**config.mk**
```make
export PLATFORM = ihp-sg13g2
export DESIGN_NAME = lstm_axi_cmd_sequencer
export DESIGN_NICKNAME = d
export VERILOG_FILES = /design/src/rtl/lstm_axi_cmd_sequencer.sv
export SDC_FILE = /design/constraint.sdc
export NUM_CORES = 1
export LEC_CHECK = 0
export BUFFER_PORTS_ARGS = -buffer_cell sg13g2_buf_2
export CAP_MARGIN = 20
export CORE_MARGIN = 20
export CORE_UTILIZATION = 47
export DETAILED_ROUTE_END_ITERATION = 7
export MAX_ROUTING_LAYER = Metal4
export PLACE_DENSITY = 0.78
export REMOVE_ABC_BUFFERS = 1
export SETUP_SLACK_MARGIN = 0.15
export SLEW_MARGIN = 0
export SYNTH_ARGS = -nofsm -noshare
export SYNTH_HDL_FRONTEND = slang
export SYNTH_SLANG_ARGS = --single-unit
```
**constraint.sdc**
```tcl
create_clock -name clk -period 4.1 [get_ports clk]
set_clock_uncertainty 0.2 [all_clocks]
set_input_delay 1.025 -clock clk [delete_from_list [all_inputs] [get_ports clk]]
set_output_delay 1.025 -clock clk [all_outputs]
set_load 0.005 [all_outputs]
```
**src/rtl/lstm_axi_cmd_sequencer.sv**
```systemverilog
// Single-outstanding AXI4-Lite master: turns valid/ready commands into AXI4-Lite reads/writes.
// Optional write read-back verification is enabled by defining LSTM_SEQ_READBACK_EN.
module lstm_axi_cmd_sequencer #(
  parameter int unsigned AXI_WIDTH  = 32,
  parameter int unsigned ADDR_WIDTH = 32
) (
  input  logic                   clk,
  input  logic                   rst,
  input  logic                   cmd_valid,
  output logic                   cmd_ready,
  input  logic                   cmd_we,
  input  logic [ADDR_WIDTH-1:0]  cmd_addr,
  input  logic [AXI_WIDTH-1:0]   cmd_wdata,
  output logic                   rsp_valid,
  output logic [AXI_WIDTH-1:0]   rsp_data,
  output logic                   rsp_err,
  output logic [ADDR_WIDTH-1:0]  m_awaddr,
  output logic                   m_awvalid,
  input  logic                   m_awready,
  output logic [AXI_WIDTH-1:0]   m_wdata,
  output logic [AXI_WIDTH/8-1:0] m_wstrb,
  output logic                   m_wvalid,
  input  logic                   m_wready,
  input  logic [1:0]             m_bresp,
  input  logic                   m_bvalid,
  output logic                   m_bready,
  output logic [ADDR_WIDTH-1:0]  m_araddr,
  output logic                   m_arvalid,
  input  logic                   m_arready,
  input  logic [AXI_WIDTH-1:0]   m_rdata,
  input  logic [1:0]             m_rresp,
  input  logic                   m_rvalid,
  output logic                   m_rready
);

  localparam int unsigned STRB_W = AXI_WIDTH / 8;

  typedef enum logic [2:0] {
    IDLE,
    WR,
    WR_B,
    RD_AR,
    RD_R,
`ifdef LSTM_SEQ_READBACK_EN
    VFY_AR,
    VFY_R,
`endif
    RESP
  } state_t;

  state_t                state_q, state_d;
  logic                  cmd_ready_q, rsp_valid_q, bready_q, rready_q;
  logic                  awvalid_q, awvalid_d, wvalid_q, wvalid_d, arvalid_q, arvalid_d;
  logic [ADDR_WIDTH-1:0] awaddr_q, awaddr_d, araddr_q, araddr_d;
  logic [AXI_WIDTH-1:0]  wdata_q, wdata_d, data_q, data_d;
  logic                  err_q, err_d;
  logic                  unused_resp_lsb;

  // Only bit 1 of a response distinguishes OKAY/EXOKAY from SLVERR/DECERR.
  assign unused_resp_lsb = m_bresp[0] ^ m_rresp[0];

  // Next-state and next-value logic for every registered output.
  always_comb begin
    state_d   = state_q;
    awvalid_d = awvalid_q;
    wvalid_d  = wvalid_q;
    arvalid_d = arvalid_q;
    awaddr_d  = awaddr_q;
    araddr_d  = araddr_q;
    wdata_d   = wdata_q;
    data_d    = data_q;
    err_d     = err_q;
    case (state_q)
      IDLE: begin
        if (cmd_valid && cmd_ready_q) begin
          awaddr_d = cmd_addr;
          araddr_d = cmd_addr;
          wdata_d  = cmd_wdata;
          data_d   = '0;
          err_d    = 1'b0;
          if (cmd_we) begin
            state_d   = WR;
            awvalid_d = 1'b1;
            wvalid_d  = 1'b1;
          end else begin
            state_d   = RD_AR;
            arvalid_d = 1'b1;
          end
        end
      end
      WR: begin
        // AW and W retire independently; leave once neither is pending.
        if (awvalid_q && m_awready) awvalid_d = 1'b0;
        if (wvalid_q && m_wready)   wvalid_d  = 1'b0;
        if (!awvalid_d && !wvalid_d) state_d = WR_B;
      end
      WR_B: begin
        if (bready_q && m_bvalid) begin
          err_d = m_bresp[1];
`ifdef LSTM_SEQ_READBACK_EN
          state_d   = VFY_AR;
          arvalid_d = 1'b1;
`else
          state_d   = RESP;
`endif
        end
      end
      RD_AR: begin
        if (arvalid_q && m_arready) begin
          arvalid_d = 1'b0;
          state_d   = RD_R;
        end
      end
      RD_R: begin
        if (rready_q && m_rvalid) begin
          data_d  = m_rdata;
          err_d   = m_rresp[1];
          state_d = RESP;
        end
      end
`ifdef LSTM_SEQ_READBACK_EN
      VFY_AR: begin
        if (arvalid_q && m_arready) begin
          arvalid_d = 1'b0;
          state_d   = VFY_R;
        end
      end
      VFY_R: begin
        // Accumulate the write's bresp with the read-back status and compare.
        if (rready_q && m_rvalid) begin
          data_d  = m_rdata;
          err_d   = err_q | m_rresp[1] | (m_rdata != wdata_q);
          state_d = RESP;
        end
      end
`endif
      RESP:    state_d = IDLE;
      default: state_d = IDLE;
    endcase
  end

  // State and output registers; handshake outputs follow the next state.
  always_ff @(posedge clk or posedge rst) begin
    if (rst) begin
      state_q     <= IDLE;
      cmd_ready_q <= 1'b0;
      rsp_valid_q <= 1'b0;
      bready_q    <= 1'b0;
      rready_q    <= 1'b0;
      awvalid_q   <= 1'b0;
      wvalid_q    <= 1'b0;
      arvalid_q   <= 1'b0;
      awaddr_q    <= '0;
      araddr_q    <= '0;
      wdata_q     <= '0;
      data_q      <= '0;
      err_q       <= 1'b0;
    end else begin
      state_q     <= state_d;
      cmd_ready_q <= (state_d == IDLE);
      rsp_valid_q <= (state_d == RESP);
      bready_q    <= (state_d == WR_B);
`ifdef LSTM_SEQ_READBACK_EN
      rready_q    <= (state_d == RD_R) || (state_d == VFY_R);
`else
      rready_q    <= (state_d == RD_R);
`endif
      awvalid_q   <= awvalid_d;
      wvalid_q    <= wvalid_d;
      arvalid_q   <= arvalid_d;
      awaddr_q    <= awaddr_d;
      araddr_q    <= araddr_d;
      wdata_q     <= wdata_d;
      data_q      <= data_d;
      err_q       <= err_d;
    end
  end

  assign cmd_ready = cmd_ready_q;
  assign rsp_valid = rsp_valid_q;
  assign rsp_data  = data_q;
  assign rsp_err   = err_q;
  assign m_awaddr  = awaddr_q;
  assign m_awvalid = awvalid_q;
  assign m_wdata   = wdata_q;
  assign m_wstrb   = {STRB_W{1'b1}};
  assign m_wvalid  = wvalid_q;
  assign m_bready  = bready_q;
  assign m_araddr  = araddr_q;
  assign m_arvalid = arvalid_q;
  assign m_rready  = rready_q;

endmodule

```
==> flow_summary.json <==
{
  "num_vias": 3321,
  "status": "finished with violations",
  "final_common_cell": "buf_2",
  "tritoncts": "done",
  "ys_ff_latch": 107,
  "final_cell_mix": "242 x buf_2, 107 x dfrbpq_1, 65 x mux2_1",
  "period_minus_slack_ns": 2.379,
  "dpl_cell_area_sq_mm": 0.01011,
  "avgSynthCellArea_sq_um": 21.67,
  "routedWlPerCell_um": 30.50,
  "path_clk_slew_ns": 0.04,
  "syn_inst": 371,
  "worstRegToRegCells": 7,
  "drv_fanout": 1,
  "dieHeight_um": 170.8,
  "cts.sink_count": 107,
  "grt_max_degree": 17,
  "htreeDepth": 4,
  "clock_latency_ns": 0.33,
  "drtIter0Drc": 92,
  "syn_area_sq_mm": 0.008038,
  "leakagePower_nw": 442.8,
  "ctsRootBufferMaster": "buf_4",
  "yosys_warnings": 1,
  "ir_drop_uv": 6920,
  "vias_per_cell": 5.314,
  "cts_setup_buffers": 0,
  "hold_depth": 2,
  "drtPass1Iterations": 4,
  "die_x_um": 170.8,
  "rrSetupSlack_ns": 2.11,
  "cp_data_required_time_ns": 4.12,
  "clockBufferDepth": 2,
  "antenna_found_initial": 0,
  "crit_path_start_kind": "input pin",
  "hold_path.class": "register to register",
  "cap_violations": 0,
  "place_hpwl_mm": 16.21,
  "crit_type": "input pin to register",
  "num-nets-final": 731,
  "hold_path.startpoint": "rsp_data[15]",
  "diodes": 0,
  "ys_dominant_reg_cell": "dfrbpq_1",
  "grt_pass1_wl_mm": 27.17,
  "cts-buffers-inserted": 17,
  "final_core_util": 0.6464,
  "grt-ovfl-total": 0,
  "num_io_pins": 249,
  "rsz0062_at_grt": "no",
  "yosys.area.top_type": "dfrbpq_1",
  "route.detailed.drc": 0,
  "drive_gt1_frac": 0.4160,
  "ctsResizeCount": 0,
  "crit-reg2reg-launch": "state_q[0]",
  "numPortBuffers": 242,
  "die-area_sq_mm": 0.02916,
  "cp-end-kind": "register",
  "synthToLayoutAreaGrowth_pct": 30.97,
  "slew_headroom": 0.9012,
  "fmax_ghz": 0.4204,
  "seq_area_frac_synth": 0.6521,
  "cts_hold_buf": 0,
  "power.total_mw": 3.983,
  "crit_fanout": 8,
  "cp.arrival_ns": 2.40,
  "start_util": 0.4935,
  "ant_nets": 0,
  "n_tap_cell": 0,
  "r2r-end": "m_araddr[23]",
  "fin_area_sq_mm": 0.01053,
  "place_congestion": 0.7571,
  "routed_wl_mm": 19.06,
  "p_per_area_mw_per_mm2": 378.4,
  "first_global_vias": 3687,
  "worstMarginPinSlew_ns": 0.2477,
  "synth_top_area_share": 0.6521,
  "setup_tns_ns": 0,
  "setup_viol": 0,
  "hold_end": "rsp_data[15]",
  "min_period_over_period": 0.5802,
  "grt_util_all_layers": 0.1184,
  "core_sq_mm": 0.01629,
  "slew_viol_final": 0,
  "timing.hold.ws_ns": 0.09969,
  "synth_cell_types": 24,
  "synth.area.top_cells": "dfrbpq_1 65%, mux2_1 15%, o21ai_1 4.0%, buf_1 3.7%, nand3_1 3.6%",
  "rows": 33,
  "hold_viol": 0,
  "violations": "max-fanout violations"
}
## power by group
part	internal [mW]	switching, mW
Combinational	0.656	0.486
Clock	0.298	0.241
Sequential	2.10	0.198
Total	3.06	0.924
## worst max path at each step
stage / startpoint / end / slack, ns / depth (start not counted)
after floorplan: cmd_valid / cmd_ready / 0.47 / 4
after global placement: cmd_valid / m_wdata[27] / 1.37 / 7
after detailed placement: cmd_valid / m_araddr[23] / 1.34 / 7
after CTS: cmd_valid / m_araddr[23] / 1.71 / 7
after global routing: cmd_valid / m_wdata[27] / 1.64 / 7
final: cmd_valid / m_araddr[23] / 1.72 / 7
## layer usage
metal / vias to the layer above / wire length, um / global-route usage
Metal1: 1782 / - / -
Metal2: 1501 / 9016 / 0.1925
Metal3: 38 / 9878 / 0.1522
Metal4: 0 / 167 / 0
Metal5: - / 0 / -
## logic make-up after synthesis
group	share of synthesized area
mux	0.1467
other cells	0.0009029
simple gates	0.06907
buf+inv	0.08352
compound gates	0.04763
flops	0.6521
## metrics by stage
stage / std cells / setup WS, ns
final: 625 / 1.721
after global routing: 625 / 1.644
after floorplan: 318 / 0.4682
after CTS: 625 / 1.708
after detailed placement: 603 / 1.342
after global placement: 603 / 1.372
## synth_stat cells (2+ instances only)
cell type	instances
a21oi_1	3
and2_1	4
and3_1	2
buf_1	41
buf_2	12
buf_4	2
dfrbpq_1	107
inv_1	39
mux2_1	65
nand2_1	7
nand2b_1	2
nand3_1	32
nand4_1	2
nor2_1	7
nor2b_1	3
o21ai_1	35
## area by class of cell
class	instances	area [sq um]
Tie cell	4	29.03
Sequential cell	107	5242
Multi-Input combinational cell	168	2117
Clock buffer	17	391.9
Clock inverter	5	27.22
Inverter	39	212.3
Timing Repair Buffer	285	2508
Fill cell	758	5759
## worst max-delay path, cell delays in order
cell    delay (ns)
buf_2         0.05
and4_1        0.20
buf_1         0.21
buf_1         0.20
buf_1         0.23
buf_1         0.26
mux2_1        0.21
## registers in the layout (all words and copies together) (netlist names), 3 cells and up
signal / count
state_q: 3
m_araddr: 32
m_wdata: 32
rsp_data: 32
(Power assumes the default switching activity.)
